===== config.mk =====
export PLATFORM = ihp-sg13g2
export DESIGN_NAME = spi_bus_bridge
export DESIGN_NICKNAME = d
export VERILOG_FILES = /design/src/rtl/spi_bus_pkg.sv /design/src/rtl/bus_req_ctrl.sv /design/src/rtl/spi_bus_bridge.sv
export SDC_FILE = /design/constraint.sdc
export NUM_CORES = 1
export LEC_CHECK = 0
export ABC_AREA = 1
export BUFFER_PORTS_ARGS = -buffer_cell sg13g2_buf_4
export CORE_AREA = 35 35 143 146
export CTS_CLUSTER_DIAMETER = 60
export DETAILED_ROUTE_END_ITERATION = 8
export DIE_AREA = 0 0 178 181
export PLACE_DENSITY = 0.71
export SKIP_CTS_REPAIR_TIMING = 1
export SYNTH_ARGS = -nofsm -noshare
export SYNTH_HDL_FRONTEND = slang
export SYNTH_SLANG_ARGS = --single-unit

===== constraint.sdc =====
create_clock -name clk_i -period 3.1 [get_ports clk_i]
set_input_delay 0.62 -clock clk_i [delete_from_list [all_inputs] [get_ports clk_i]]
set_output_delay 0.62 -clock clk_i [all_outputs]
set_load 0.02 [all_outputs]

===== src/rtl/spi_bus_pkg.sv =====
// Shared definitions for the SPI-to-bus bridge.
// Holds the decoder state encoding, command byte field positions and the
// default bus address width.
package spi_bus_pkg;

    localparam int unsigned DEFAULT_ADDR_W = 15;

    // Command byte: bit 7 selects write (1) or read (0), bits 6:0 give addr[14:8].
    localparam int unsigned CMD_WRITE_BIT = 7;

    // Reading with this high address byte clears the sticky overrun flag.
    localparam logic [6:0] STATUS_ADDR_HI = 7'h7F;

    typedef enum logic [1:0] {
        StIdle,
        StAddr,
        StData
    } state_e;

endpackage


===== src/rtl/bus_req_ctrl.sv =====
// Bus request holder for the SPI bridge.
// Ports:
//   clk_i, rst_ni      clock, async active-low reset
//   issue_i            launch a transaction next cycle (only when not pending)
//   issue_we_i/addr/wdata  transaction attributes captured with issue_i
//   bus_ack_i          one-cycle completion strobe from the bus slave
//   bus_req_o/we/addr/wdata  registered bus outputs, stable while bus_req_o
//   pending_o          request outstanding and not completing this cycle
//   ack_o              ack accepted this cycle (ack while req is low is ignored)
module bus_req_ctrl #(
    parameter int unsigned ADDR_W = 15
) (
    input  logic              clk_i,
    input  logic              rst_ni,
    input  logic              issue_i,
    input  logic              issue_we_i,
    input  logic [ADDR_W-1:0] issue_addr_i,
    input  logic [7:0]        issue_wdata_i,
    input  logic              bus_ack_i,
    output logic              bus_req_o,
    output logic              bus_we_o,
    output logic [ADDR_W-1:0] bus_addr_o,
    output logic [7:0]        bus_wdata_o,
    output logic              pending_o,
    output logic              ack_o
);

    logic              req_d, req_q;
    logic              we_d, we_q;
    logic [ADDR_W-1:0] addr_d, addr_q;
    logic [7:0]        wdata_d, wdata_q;

    assign ack_o     = req_q & bus_ack_i;
    // An ack completes first, so a strobe in the ack cycle sees the bus free.
    assign pending_o = req_q & ~bus_ack_i;

    always_comb begin
        req_d   = req_q;
        we_d    = we_q;
        addr_d  = addr_q;
        wdata_d = wdata_q;
        if (issue_i) begin
            req_d   = 1'b1;
            we_d    = issue_we_i;
            addr_d  = issue_addr_i;
            wdata_d = issue_wdata_i;
        end else if (ack_o) begin
            req_d = 1'b0;
        end
    end

    always_ff @(posedge clk_i or negedge rst_ni) begin
        if (!rst_ni) begin
            req_q   <= 1'b0;
            we_q    <= 1'b0;
            addr_q  <= '0;
            wdata_q <= 8'h00;
        end else begin
            req_q   <= req_d;
            we_q    <= we_d;
            addr_q  <= addr_d;
            wdata_q <= wdata_d;
        end
    end

    assign bus_req_o   = req_q;
    assign bus_we_o    = we_q;
    assign bus_addr_o  = addr_q;
    assign bus_wdata_o = wdata_q;

endmodule


===== src/rtl/spi_bus_bridge.sv =====
// Command decoder behind the SPI slave: turns received byte frames
// (cmd, addr-low, data...) into auto-incrementing req/ack bus transfers.
// Ports:
//   clk_i, rst_ni               clock, async active-low reset
//   mdata_i, data_valid_read_i  received byte and its one-cycle strobe
//   data_firstbyte_i            strobe qualifier: first byte of a CS frame
//   sdata_o                     byte returned to the master on the next SPI byte
//   bus_req_o/we/addr/wdata     memory bus request, held until bus_ack_i
//   bus_rdata_i, bus_ack_i      bus read data and completion strobe
//   overrun_o                   sticky: byte arrived while the bus was busy
module spi_bus_bridge
    import spi_bus_pkg::*;
#(
    parameter int unsigned ADDR_W = DEFAULT_ADDR_W
) (
    input  logic              clk_i,
    input  logic              rst_ni,
    input  logic [7:0]        mdata_i,
    input  logic              data_valid_read_i,
    input  logic              data_firstbyte_i,
    output logic [7:0]        sdata_o,
    output logic              bus_req_o,
    output logic              bus_we_o,
    output logic [ADDR_W-1:0] bus_addr_o,
    output logic [7:0]        bus_wdata_o,
    input  logic [7:0]        bus_rdata_i,
    input  logic              bus_ack_i,
    output logic              overrun_o
);

    state_e            state_q;
    logic              write_q;
    logic [ADDR_W-1:0] addr_q;
    logic [7:0]        sdata_q;
    logic              overrun_q;

    logic              pending;
    logic              ack;
    logic              first;
    logic              accept;
    logic              issue;
    logic              issue_we;
    logic [ADDR_W-1:0] issue_addr;

    assign first  = data_valid_read_i & data_firstbyte_i;
    assign accept = data_valid_read_i & ~data_firstbyte_i & ~pending;

    always_comb begin
        issue      = 1'b0;
        issue_we   = 1'b0;
        issue_addr = addr_q;
        if (accept) begin
            unique case (state_q)
                StAddr: begin
                    // Read prefetch at the freshly completed address.
                    issue      = ~write_q;
                    issue_addr = {addr_q[ADDR_W-1:8], mdata_i};
                end
                StData: begin
                    issue      = 1'b1;
                    issue_we   = write_q;
                    issue_addr = write_q ? addr_q : addr_q + ADDR_W'(1);
                end
                default: ;
            endcase
        end
    end

    always_ff @(posedge clk_i or negedge rst_ni) begin
        if (!rst_ni) begin
            state_q   <= StIdle;
            write_q   <= 1'b0;
            addr_q    <= '0;
            sdata_q   <= 8'h00;
            overrun_q <= 1'b0;
        end else if (first) begin
            // Restart decode from any state; a pending transfer keeps running.
            state_q <= StAddr;
            write_q <= mdata_i[CMD_WRITE_BIT];
            addr_q  <= ADDR_W'({mdata_i[6:0], 8'h00});
            // Status byte shows the flag as it was before a possible clear.
            sdata_q <= {7'b0, overrun_q};
            if (!mdata_i[CMD_WRITE_BIT] && mdata_i[6:0] == STATUS_ADDR_HI) begin
                overrun_q <= 1'b0;
            end
        end else begin
            if (ack && !bus_we_o) begin
                sdata_q <= bus_rdata_i;
            end
            if (data_valid_read_i && pending) begin
                overrun_q <= 1'b1;
            end else if (accept) begin
                unique case (state_q)
                    StAddr: begin
                        addr_q  <= {addr_q[ADDR_W-1:8], mdata_i};
                        state_q <= StData;
                    end
                    StData: addr_q <= addr_q + ADDR_W'(1);
                    default: ;
                endcase
            end
        end
    end

    bus_req_ctrl #(
        .ADDR_W (ADDR_W)
    ) u_bus_req_ctrl (
        .clk_i         (clk_i),
        .rst_ni        (rst_ni),
        .issue_i       (issue),
        .issue_we_i    (issue_we),
        .issue_addr_i  (issue_addr),
        .issue_wdata_i (mdata_i),
        .bus_ack_i     (bus_ack_i),
        .bus_req_o     (bus_req_o),
        .bus_we_o      (bus_we_o),
        .bus_addr_o    (bus_addr_o),
        .bus_wdata_o   (bus_wdata_o),
        .pending_o     (pending),
        .ack_o         (ack)
    );

    assign sdata_o   = sdata_q;
    assign overrun_o = overrun_q;

endmodule


===== ihp-sg13g2_excerpts/config.mk =====
# Some lines of ihp-sg13g2/config.mk
# The design's config.mk overrides what is set with ?=.
export DONT_USE_CELLS += \
sg13g2_lgcp_1 \
sg13g2_sighold \
sg13g2_slgcp_1 \
sg13g2_dfrbp_2
export MIN_ROUTING_LAYER    ?= Metal2
export MAX_ROUTING_LAYER    ?= Metal5

===== ihp-sg13g2_excerpts/tech.lef =====
# Some lines of ihp-sg13g2/lef/sg13g2_tech.lef
LAYER Metal2
  TYPE ROUTING ;
  DIRECTION VERTICAL ;
  PITCH 0.48 ;
  WIDTH 0.20 ;
END Metal2
LAYER Metal3
  TYPE ROUTING ;
  DIRECTION HORIZONTAL ;
  PITCH 0.42 ;
  WIDTH 0.20 ;
END Metal3
LAYER Metal4
  TYPE ROUTING ;
  DIRECTION VERTICAL ;
  PITCH 0.48 ;
  WIDTH 0.20 ;
END Metal4
LAYER Metal5
  TYPE ROUTING ;
  DIRECTION HORIZONTAL ;
  PITCH 0.42 ;
  WIDTH 0.20 ;
END Metal5
# Some lines of ihp-sg13g2/lef/sg13g2_stdcell.lef
SITE CoreSite
  CLASS CORE ;
  SIZE 0.48 BY 3.78 ;
END CoreSite

===== ihp-sg13g2_excerpts/setRC.tcl =====
# Some lines of ihp-sg13g2/setRC.tcl
# kohm/um and pF/um, for estimates until the routed wires are extracted.
set_layer_rc -layer Metal2 -resistance 2.53519E-03 -capacitance 1.69121E-04
set_layer_rc -layer Metal3 -resistance 1.54329E-03 -capacitance 1.82832E-04
set_layer_rc -layer Metal4 -resistance 6.31424E-04 -capacitance 1.66454E-04
set_layer_rc -layer Metal5 -resistance 6.84051E-04 -capacitance 8.57431E-05
set_wire_rc -signal -resistance 2.07259E-03 -capacitance 1.73072E-04
set_wire_rc -clock -resistance 2.48603E-03 -capacitance 1.44812E-04

===== ihp-sg13g2_excerpts/cells.lib =====
/* Excerpt of the cell library that the flow read, with its values unchanged. Cells: for some kinds
   of gate, the type with the most instances after synthesis. Some cells of the worst setup path
   after layout are included. Delay tables are given for some arcs of that path, cut to the rows and
   columns near its slews and loads. Where several tables fit an arc's edges, the slowest sets its
   delay; tables that set no delay on this path are left out. Everything else is left out. */
/* ihp-sg13g2/lib/sg13g2_stdcell_typ_1p20V_25C.lib */
library (sg13g2_stdcell_typ_1p20V_25C) {
  delay_model : table_lookup;
  capacitive_load_unit (1,pf);
  leakage_power_unit : "1pW";
  time_unit : "1ns";
  voltage_unit : "1V";
  input_threshold_pct_fall : 50;
  input_threshold_pct_rise : 50;
  nom_temperature : 25;
  nom_voltage : 1.2;
  output_threshold_pct_fall : 50;
  output_threshold_pct_rise : 50;
  slew_lower_threshold_pct_fall : 20;
  slew_lower_threshold_pct_rise : 20;
  slew_upper_threshold_pct_fall : 80;
  slew_upper_threshold_pct_rise : 80;
  operating_conditions (sg13g2_stdcell_typ_1p20V_25C) {
    process : 1;
    temperature : 25;
    voltage : 1.2;
  }
  lu_table_template (TIMING_DELAY_7x7ds1) {
    variable_1 : input_net_transition;
    variable_2 : total_output_net_capacitance;
  }
  cell (sg13g2_a22oi_1) {
    area : 10.8486;
    cell_leakage_power : 138.865;
    pin (Y) {
      direction : "output";
      function : "!((A1*A2)+(B1*B2))";
      max_capacitance : 0.3;
    }
    pin (A1) {
      direction : "input";
      capacitance : 0.00310361;
    }
    pin (A2) {
      direction : "input";
      capacitance : 0.00309569;
    }
    pin (B1) {
      direction : "input";
      capacitance : 0.00303787;
    }
    pin (B2) {
      direction : "input";
      capacitance : 0.00301539;
    }
  }
  cell (sg13g2_buf_4) {
    area : 14.5152;
    pin (X) {
      direction : "output";
      function : "A";
      max_capacitance : 1.2;
      timing () {
        related_pin : "A";
        timing_sense : positive_unate;
        timing_type : combinational;
        cell_rise (TIMING_DELAY_7x7ds1) {
          index_1 ("0.0186, 0.0966");
          index_2 ("0.001, 0.0936, 0.156");
          values ( \
            "0.0708627, 0.146472, 0.190494", \
            "0.112562, 0.189354, 0.233147" \
          );
        }
      }
    }
    pin (A) {
      direction : "input";
      capacitance : 0.00370215;
    }
  }
  cell (sg13g2_dfrbpq_1) {
    area : 48.9888;
    cell_leakage_power : 510.516;
    pin (Q) {
      direction : "output";
      function : "IQ";
      max_capacitance : 0.3;
    }
    pin (CLK) {
      direction : "input";
      capacitance : 0.00276968;
    }
    pin (D) {
      direction : "input";
      capacitance : 0.00141962;
    }
    pin (RESET_B) {
      direction : "input";
      capacitance : 0.00508666;
    }
    ff (IQ,IQN) {
      clear : "RESET_B'";
      clocked_on : "CLK";
      next_state : "D";
    }
  }
  cell (sg13g2_inv_1) {
    area : 5.4432;
    cell_leakage_power : 63.0032;
    pin (Y) {
      direction : "output";
      function : "!(A)";
      max_capacitance : 0.3;
      timing () {
        related_pin : "A";
        timing_sense : negative_unate;
        timing_type : combinational;
        cell_rise (TIMING_DELAY_7x7ds1) {
          index_1 ("0.0186, 0.0966, 0.174, 0.3294");
          index_2 ("0.001, 0.0234, 0.039, 0.0648");
          values ( \
            "0.0205647, 0.0848969, 0.128137, 0.199515", \
            "0.0398334, 0.127379, 0.172342, 0.243951", \
            "0.0494593, 0.16103, 0.211237, 0.285953", \
            "0.06145, 0.213087, 0.276414, 0.363301" \
          );
        }
      }
    }
    pin (A) {
      direction : "input";
      capacitance : 0.00286745;
    }
  }
  cell (sg13g2_nand2_1) {
    area : 7.2576;
    cell_leakage_power : 81.2456;
    pin (Y) {
      direction : "output";
      function : "!(A*B)";
      max_capacitance : 0.3;
      timing () {
        related_pin : "A";
        timing_sense : negative_unate;
        timing_type : combinational;
        cell_fall (TIMING_DELAY_7x7ds1) {
          index_1 ("0.0966, 0.174");
          index_2 ("0.001, 0.0234, 0.039");
          values ( \
            "0.0529312, 0.165599, 0.230177", \
            "0.0657727, 0.201198, 0.27019" \
          );
        }
      }
    }
    pin (A) {
      direction : "input";
      capacitance : 0.00288593;
    }
    pin (B) {
      direction : "input";
      capacitance : 0.00297812;
    }
  }
  cell (sg13g2_nor2_2) {
    area : 10.8864;
    pin (Y) {
      direction : "output";
      function : "!(A+B)";
      max_capacitance : 0.3;
      timing () {
        related_pin : "A";
        timing_sense : negative_unate;
        timing_type : combinational;
        cell_fall (TIMING_DELAY_7x7ds1) {
          index_1 ("0.0186, 0.0966");
          index_2 ("0.0234, 0.039");
          values ( \
            "0.0508169, 0.0683908", \
            "0.091966, 0.11369" \
          );
        }
      }
    }
    pin (A) {
      direction : "input";
      capacitance : 0.00580332;
    }
    pin (B) {
      direction : "input";
      capacitance : 0.00560432;
    }
  }
  cell (sg13g2_o21ai_1) {
    area : 9.072;
    cell_leakage_power : 126.64;
    pin (Y) {
      direction : "output";
      function : "!((A1+A2)*B1)";
      max_capacitance : 0.3;
      timing () {
        related_pin : "B1";
        timing_sense : negative_unate;
        timing_type : combinational;
        when : "(!A1 * A2)";
        cell_rise (TIMING_DELAY_7x7ds1) {
          index_1 ("0.0186, 0.0966");
          index_2 ("0.001, 0.0234");
          values ( \
            "0.0262113, 0.103863", \
            "0.049992, 0.147256" \
          );
        }
      }
    }
    pin (A1) {
      direction : "input";
      capacitance : 0.00337155;
    }
    pin (A2) {
      direction : "input";
      capacitance : 0.0033406;
    }
    pin (B1) {
      direction : "input";
      capacitance : 0.00320963;
    }
  }
}

# Yosys cells after proc, flatten, opt, wreduce, memory -nomap -nowiden
# Index checks and enable logic that the tools add are counted.
dict set report word_totals {
  ramBits 0
  elab_cells 64
  rom_bits 0
  n_memories 0
  ff_bits 52
  latchBits 0
  in_bits 21
  output_inout_bits 34
}
dict set report op_classes {
  n_mul 0
  eq_ne 6
  bitwise 9
  n_lt_le_gt_ge 0
  reduce_logical 16
  add_sub_neg 1
  shifts 0
  muxes 22
  div_mod_pow 0
}
# cell n
set op_table {}
lappend op_table {{15-bit two-way mux} 5}
lappend op_table {{15-bit case mux with 2 select lines} 2}
lappend op_table {{8-bit two-way mux} 2}
lappend op_table {{15-bit by 1-bit adder with 15-bit output (second input constant)} 1}
lappend op_table {{2-bit nonzero test} 6}
lappend op_table {{1-bit two-way mux} 8}
lappend op_table {{2-bit two-way mux} 4}
lappend op_table {{7-bit == test (second input constant)} 1}
lappend op_table {{3-bit AND reduction} 2}
lappend op_table {{1-bit AND} 5}
lappend op_table {{2-bit inequality test (second input constant)} 2}
lappend op_table {{1-bit inverter} 4}
lappend op_table {{4-bit AND reduction} 1}
lappend op_table {{1-bit logical AND} 3}
lappend op_table {{3-bit nonzero test} 1}
lappend op_table {{2-bit by 1-bit == test with 1-bit output (second input constant)} 1}
lappend op_table {{2-bit == test (second input constant)} 1}
lappend op_table {{1-bit zero test} 2}
lappend op_table {{2-bit by 1-bit inequality test with 1-bit output (second input constant)} 1}
lappend op_table {{1-bit case mux with 2 select lines} 1}
lappend op_table {{2-bit AND reduction} 1}

# Longest topological paths before layout
dict set report depth {
  depth_word 7
  depth_mapped 12
  ltp_nobuf 12
}

# Cells and area by module
# A second synthesis with hierarchy kept.
dict set report hier_totals {
  hier_cells 336
  area_unflattened_um2 5172.3
}
# module area_per_inst_um2 cells_each seq_area_each_um2 instances
set by_module_without_submodules {}
lappend by_module_without_submodules {spi_bus_bridge 3031.3 227 1322.7 1}
lappend by_module_without_submodules {bus_req_ctrl 2141.0 109 1224.7 1}

# Worst setup path before layout
# OpenSTA, ideal clock, no wires.
dict set report synth_path {
  path_kind {input-to-reg}
  from {input port data_firstbyte_i}
  to {register u_bus_req_ctrl.addr_q[13] (netlist: u_bus_req_ctrl.bus_addr_o[13])}
  setup_time_ns 0.120
  path_slack_ns 1.367
  stages 11
  required_ns 2.980
  arrival_time_ns 1.613
  path_buffers 1
  path_cell_list {nand2_1 > inv_1 > nor2_2 > inv_1 > nor2_2 > inv_1 > nor2_2 > buf_1 > nor3_1 > a21oi_1 > nand2_1}
}
dict set report synth_between {
  elab_chain_cells 4
  word_cells_on_any_way 5
  cone_classes {mux: 2; bitwise: 3}
}
# element line_no
set synth_rtl {}
lappend synth_rtl {{from (decl)} spi_bus_bridge.sv:20} ;# input logic data_firstbyte_i,
lappend synth_rtl {{1-bit inverter *} spi_bus_bridge.sv:46} ;# assign accept = data_valid_read_i & ~data_firstbyte_i & ~pending;
lappend synth_rtl {{1-bit AND * (2 in a row)} spi_bus_bridge.sv:46}
lappend synth_rtl {{15-bit two-way mux / 1-bit two-way mux (equally long branches)} spi_bus_bridge.sv:52} ;# if (accept) begin
lappend synth_rtl {{to (signal assigned)} bus_req_ctrl.sv:61} ;# addr_q <= addr_d;
lappend synth_rtl {{to (decl)} bus_req_ctrl.sv:30} ;# logic [ADDR_W-1:0] addr_d, addr_q;
# Mark *: on every way between the ends. The rest lies on a longest branch, timed or not.
# A chain may end at the register's enable or synchronous reset.

# Final worst setup path
dict set report layout_path {
  from {input port data_firstbyte_i}
  to {register u_bus_req_ctrl.addr_q[8] (netlist: u_bus_req_ctrl.bus_addr_o[8])}
}
# The elaborated chain is that of the path after synthesis.

# Use of the excerpt's cells after synthesis
# cell_type n area_um2
set synth_cells_by_type {}
lappend synth_cells_by_type {dfrbpq_1 52 2547.4}
lappend synth_cells_by_type {nand2_1 45 326.6}
lappend synth_cells_by_type {inv_1 44 239.5}
lappend synth_cells_by_type {o21ai_1 25 226.8}
lappend synth_cells_by_type {a22oi_1 22 238.7}
lappend synth_cells_by_type {nor2_2 3 32.7}
lappend synth_cells_by_type {{other types (19)} 95 1005.2}
lappend synth_cells_by_type {{all cells} 286 4616.8}

# Cell delays on the worst setup path of the routed design
# Extracted parasitics: loads include the wires, and delays are computed at the effective capacitance, not at the whole load.
dict set report layout_launch {
  path_kind {input-to-reg}
  port_arrival_ns 0.6200
}
# cell_type arc edges wire_delay_in_ns in_slew_ns output_load_pF arc_delay_ns t_out_ns
set layout_arcs {}
lappend layout_arcs {buf_4 {A to X} {rise to rise} 0.0001 0.0002 0.0116 0.0696 0.6897}
lappend layout_arcs {nand2_1 {B to Y} {rise to fall} 0.0001 0.0279 0.0268 0.1461 0.8359}
lappend layout_arcs {inv_1 {A to Y} {fall to rise} 0.0003 0.1578 0.0272 0.1659 1.0021}
lappend layout_arcs {nor2_2 {B to Y} {rise to fall} 0.0004 0.1352 0.0410 0.1276 1.1302}
lappend layout_arcs {inv_1 {A to Y} {fall to rise} 0.0005 0.0900 0.0107 0.0752 1.2059}
lappend layout_arcs {nor2_2 {A to Y} {rise to fall} 0.0000 0.0621 0.0251 0.0758 1.2818}
lappend layout_arcs {nor2_1 {A to Y} {fall to rise} 0.0001 0.0554 0.0375 0.2687 1.5505}
lappend layout_arcs {buf_1 {A to X} {rise to rise} 0.0004 0.3176 0.0365 0.2364 1.7873}
lappend layout_arcs {buf_1 {A to X} {rise to rise} 0.0006 0.1554 0.0346 0.1966 1.9845}
lappend layout_arcs {buf_1 {A to X} {rise to rise} 0.0005 0.1469 0.0284 0.1770 2.1620}
lappend layout_arcs {nand2_1 {A to Y} {rise to fall} 0.0002 0.1222 0.0036 0.0709 2.2330}
lappend layout_arcs {o21ai_1 {B1 to Y} {fall to rise} 0.0000 0.0502 0.0030 0.0433 2.2764}
dict set report layout_path_end {
  arrival_time_ns 2.2764
  required_ns 3.2012
  path_slack_ns 0.9247
}

==> summary.md <==
| Metric | Value |
|---|---|
| Unique masters post-synth | `25` |
| Final ANT Viol Nets | `0` |
| Wl on Metal2 | `4390 um` |
| GP Congestion | `about 0.55` |
| CTS Sinks | `52` |
| Final Hold Vio Count | `0` |
| Num rows | `28` |
| WHS | `0.298 ns` |
| Worst skew pair latency | `0.23 ns` |
| Drt pass-1 iters | `4` |
| Status | `finished, final reports clean` |
| Via-to-Cell Ratio | `6.08` |
| Net Sw Frac | `a little over a quarter` |
| Pins Over Slew Limit | `0` |
| Register area share after synthesis | `roughly 55%` |
| Commonest non-fill, non-tap cell in the layout | `buf_4` |
| H-tree depth | `3` |
| CP Data Arrival Time | `around 2.3 ns` |
| Net Count, Synth | `around 300` |
| DR vias | `around 2.2k` |
| TAP cells | `0` |
| DP HPWL | `approximately 8100 um` |
| Setup CP Type | `primary input to flop` |
| CP startpoint kind | `primary input` |
| Total GRT Usage | `4.07%` |
| Clock buffer depth | `2` |
| Starting Density | `roughly two fifths` |
| Simple-Gate Fraction of Synth Area | `16.7%` |
| CTS buffer count | `9` |
| Routed wl Metal3 | `between 5000 and 6000 um` |
| Largest net degree at the start of global routing | `9` |
| Post-synthesis compound-gate area fraction | `between 15 and 20%` |
| Worst path slowest cell | `nor2_1` |
| Setup slack at placement | `about 0.7 ns` |
| Diodes inserted | `0` |
| Worst Hold Class | `flop to flop` |
| Mux contribution to synthesized area | `between 2 and 3%` |
| Core box area | `around 0.011 mm^2` |
| Tot Pwr | `between 2 and 2.5 mW` |
| Initial antenna violation count | `0` |
| Largest family of logic cells by synthesized area | `simple AND/OR/NAND/NOR gates` |
| Main flop type after synthesis | `dfrbpq_1` |
| Syn-to-layout area delta | `21.7%` |
| CP max stage delay | `~0.27 ns` |
| RSZ-0062 raised after global routing | `false` |
| Final Cell Area | `0.00562 mm^2` |
| Total grt overflow | `0` |
| Top cell type's share of synthesized area | `between 50 and 60%` |
| FF-to-FF setup slack | `between 1 and 1.5 ns` |
| Most frequent cells in the layout | `63 x buf_4, 52 x dfrbpq_1, 48 x inv_1` |
| Max-fanout violation count | `0` |
| Slew HR | `between 80% and 90%` |
| Crit end category | `flop` |
| Area of placed instances | `roughly 0.0055 mm^2` |
| Net switching power | `between 0.5 and 0.6 mW` |
| DRT iter0 DRCs | `approximately 120` |
| CP delay by family, top | `buffers and inverters` |
| CTS Root Cell | `buf_4` |
| Clock skew | `about 0.0055 ns` |
| Largest fanout on the critical path | `8` |
| Total Wirelength | `roughly 10000 um` |
| DR WL/cell | `27.5 um` |
| Die H | `approximately 180 um` |
| Fin crit share | `between 70% and 80%` |
| Metal4 wire len | `between 150 and 200 um` |
| WP buf/inv | `6` |
| CTS tree | `built` |
| Most used cell, CP | `buf_1` |
| Post-Layout Cell Count | `approximately 360` |
| FF+latch count, synth | `52` |
| Nets | `approximately 380` |
| Largest cells by area after synthesis | `dfrbpq_1 55%, nand2_1 7.1%, inv_1 5.2%, a22oi_1 5.2%, o21ai_1 4.9%` |
| Combinational fraction of design power | `around 29%` |
| Cell count after synthesis | `~290` |
| Least-Margin Pin Slew | `roughly 0.33 ns` |
| Synth Cell Area | `around 0.0046 mm^2` |
| XOR/XNOR share of the synthesized area | `about 2.8%` |
| Cell Chain, Critical Path | `buf_4 -> nand2_1 -> inv_1 -> nor2_2 -> inv_1 -> nor2_2 -> nor2_1 -> buf_1 -> buf_1 -> buf_1 -> nand2_1 -> o21ai_1` |
| Syn Area/Cell | `16.1 um^2` |
| IO Pins | `between 50 and 60` |
| Max VDD drop | `about 0.0048 V` |
| Clk pwr share | `between 10% and 20%` |
| Total of max-cap violations | `0` |
| P per Cell Area | `392 mW/mm^2` |
| Yosys top cell by area | `dfrbpq_1` |
| Vias in the first global route | `2315` |
| Crit path time final | `roughly 2.2 ns` |
| Power share of the sequential group | `around 60%` |
| Util after Layout | `just under 50%` |
| Yosys warnings | `1` |
| Final setup TNS | `0 ns` |
| Fin worst setup slack | `roughly 0.9 ns` |
| Clock-pin transition on the worst setup and hold timing paths | `about 0.050 ns` |
| Final setup fails | `0` |
| Internal | `between 1.5 and 2 mW` |
| Fraction of layout instances using a drive strength above 1 | `between 10% and 20%` |
| First-pass GRT wire length | `about 15000 um` |
| FMAX | `roughly 460 MHz` |
| # DRC | `0` |
| Die width | `around 180 um` |
| Buffers added on ports | `54` |
| Placed cell count | `roughly 350` |
| Data required, critical path | `approximately 3.2 ns` |
| Die Area | `between 0.03 and 0.04 mm^2` |
| Leak pwr | `just under 400 nW` |
## final cells by class
cell class                 count  area, um^2
timing repair buffer          72         914
fill                         660        5760
clock inverter                 4        21.8
clock buffer                   9         131
inverter                      44         240
multi-input combinational    181        1760
sequential                    52        2550
## worst register-to-register path, stage by stage, from the launching register on
cell	delay, ns
dfrbpq_1	0.20
inv_1	0.05
nor2_1	0.05
nor3_1	0.10
inv_1	0.08
nor3_1	0.26
inv_1	0.10
nor2_1	0.09
nor2_1	0.14
buf_1	0.18
buf_1	0.17
buf_1	0.16
o21ai_1	0.10
## power groups by stage
stage | clock (mW) | sequential (mW) | combinational (mW)
after floorplan | 0 | 1.41 | 0.230
after global placement | 0 | 1.33 | 0.642
after detailed placement | 0 | 1.33 | 0.647
after CTS | 0.259 | 1.32 | 0.649
after global routing | 0.281 | 1.34 | 0.696
final | 0.253 | 1.32 | 0.630
## flip-flops by register name, summed over array words and instances, names as in the netlist
| name | flops |
|---|---|
| u_bus_req_ctrl.bus_wdata_o | 8 |
| u_bus_req_ctrl.bus_req_o | 1 |
| write_q | 1 |
| addr_q | 15 |
| state_q | 2 |
| u_bus_req_ctrl.bus_addr_o | 15 |
| sdata_o | 8 |
| overrun_o | 1 |
| u_bus_req_ctrl.bus_we_o | 1 |
## cell usage after synthesis, types with 2 or more instances
| library cell | number |
|---|---|
| a22oi_1 | 22 |
| nor4_1 | 2 |
| o21ai_1 | 25 |
| xnor2_1 | 8 |
| a21oi_1 | 14 |
| nor3_1 | 4 |
| inv_1 | 44 |
| dfrbpq_1 | 52 |
| nor3_2 | 3 |
| nor2_1 | 22 |
| nand2_2 | 2 |
| a21o_1 | 3 |
| nand2_1 | 45 |
| buf_1 | 8 |
| a221oi_1 | 7 |
| mux2_1 | 7 |
| nor2_2 | 3 |
| nand4_1 | 2 |
| nand3_1 | 7 |
## routing by layer
| metal | up-vias | track usage [%] | part of all wire (%) |
|---|---|---|---|
| Metal1 | 1149 | - | - |
| Metal2 | 1018 | 8.22 | 44 |
| Metal3 | 34 | 8.02 | 54 |
| Metal4 | 0 | 0 | 1.8 |
| Metal5 | - | 0 | 0 |
## logic make-up after synthesis
group / after synthesis
compound gates: 71
simple gates: 94
flops: 52
buf+inv: 53
xor+xnor: 9
mux: 7
## path summary, 6_finish.rpt
path / start / cells after the start / to
max in group asynchronous: rst_ni / 4 / u_bus_req_ctrl.bus_addr_o[8]
hold / removal: u_bus_req_ctrl.bus_addr_o[9] / 2 / u_bus_req_ctrl.bus_addr_o[9]
min in group asynchronous: rst_ni / 1 / u_bus_req_ctrl.bus_wdata_o[5]
setup reg to reg: u_bus_req_ctrl.bus_req_o / 12 / u_bus_req_ctrl.bus_addr_o[11]
setup / recovery: data_firstbyte_i / 12 / u_bus_req_ctrl.bus_addr_o[8]
hold reg to reg: u_bus_req_ctrl.bus_addr_o[9] / 2 / u_bus_req_ctrl.bus_addr_o[9]
Power figures use the tool's default switching activity.
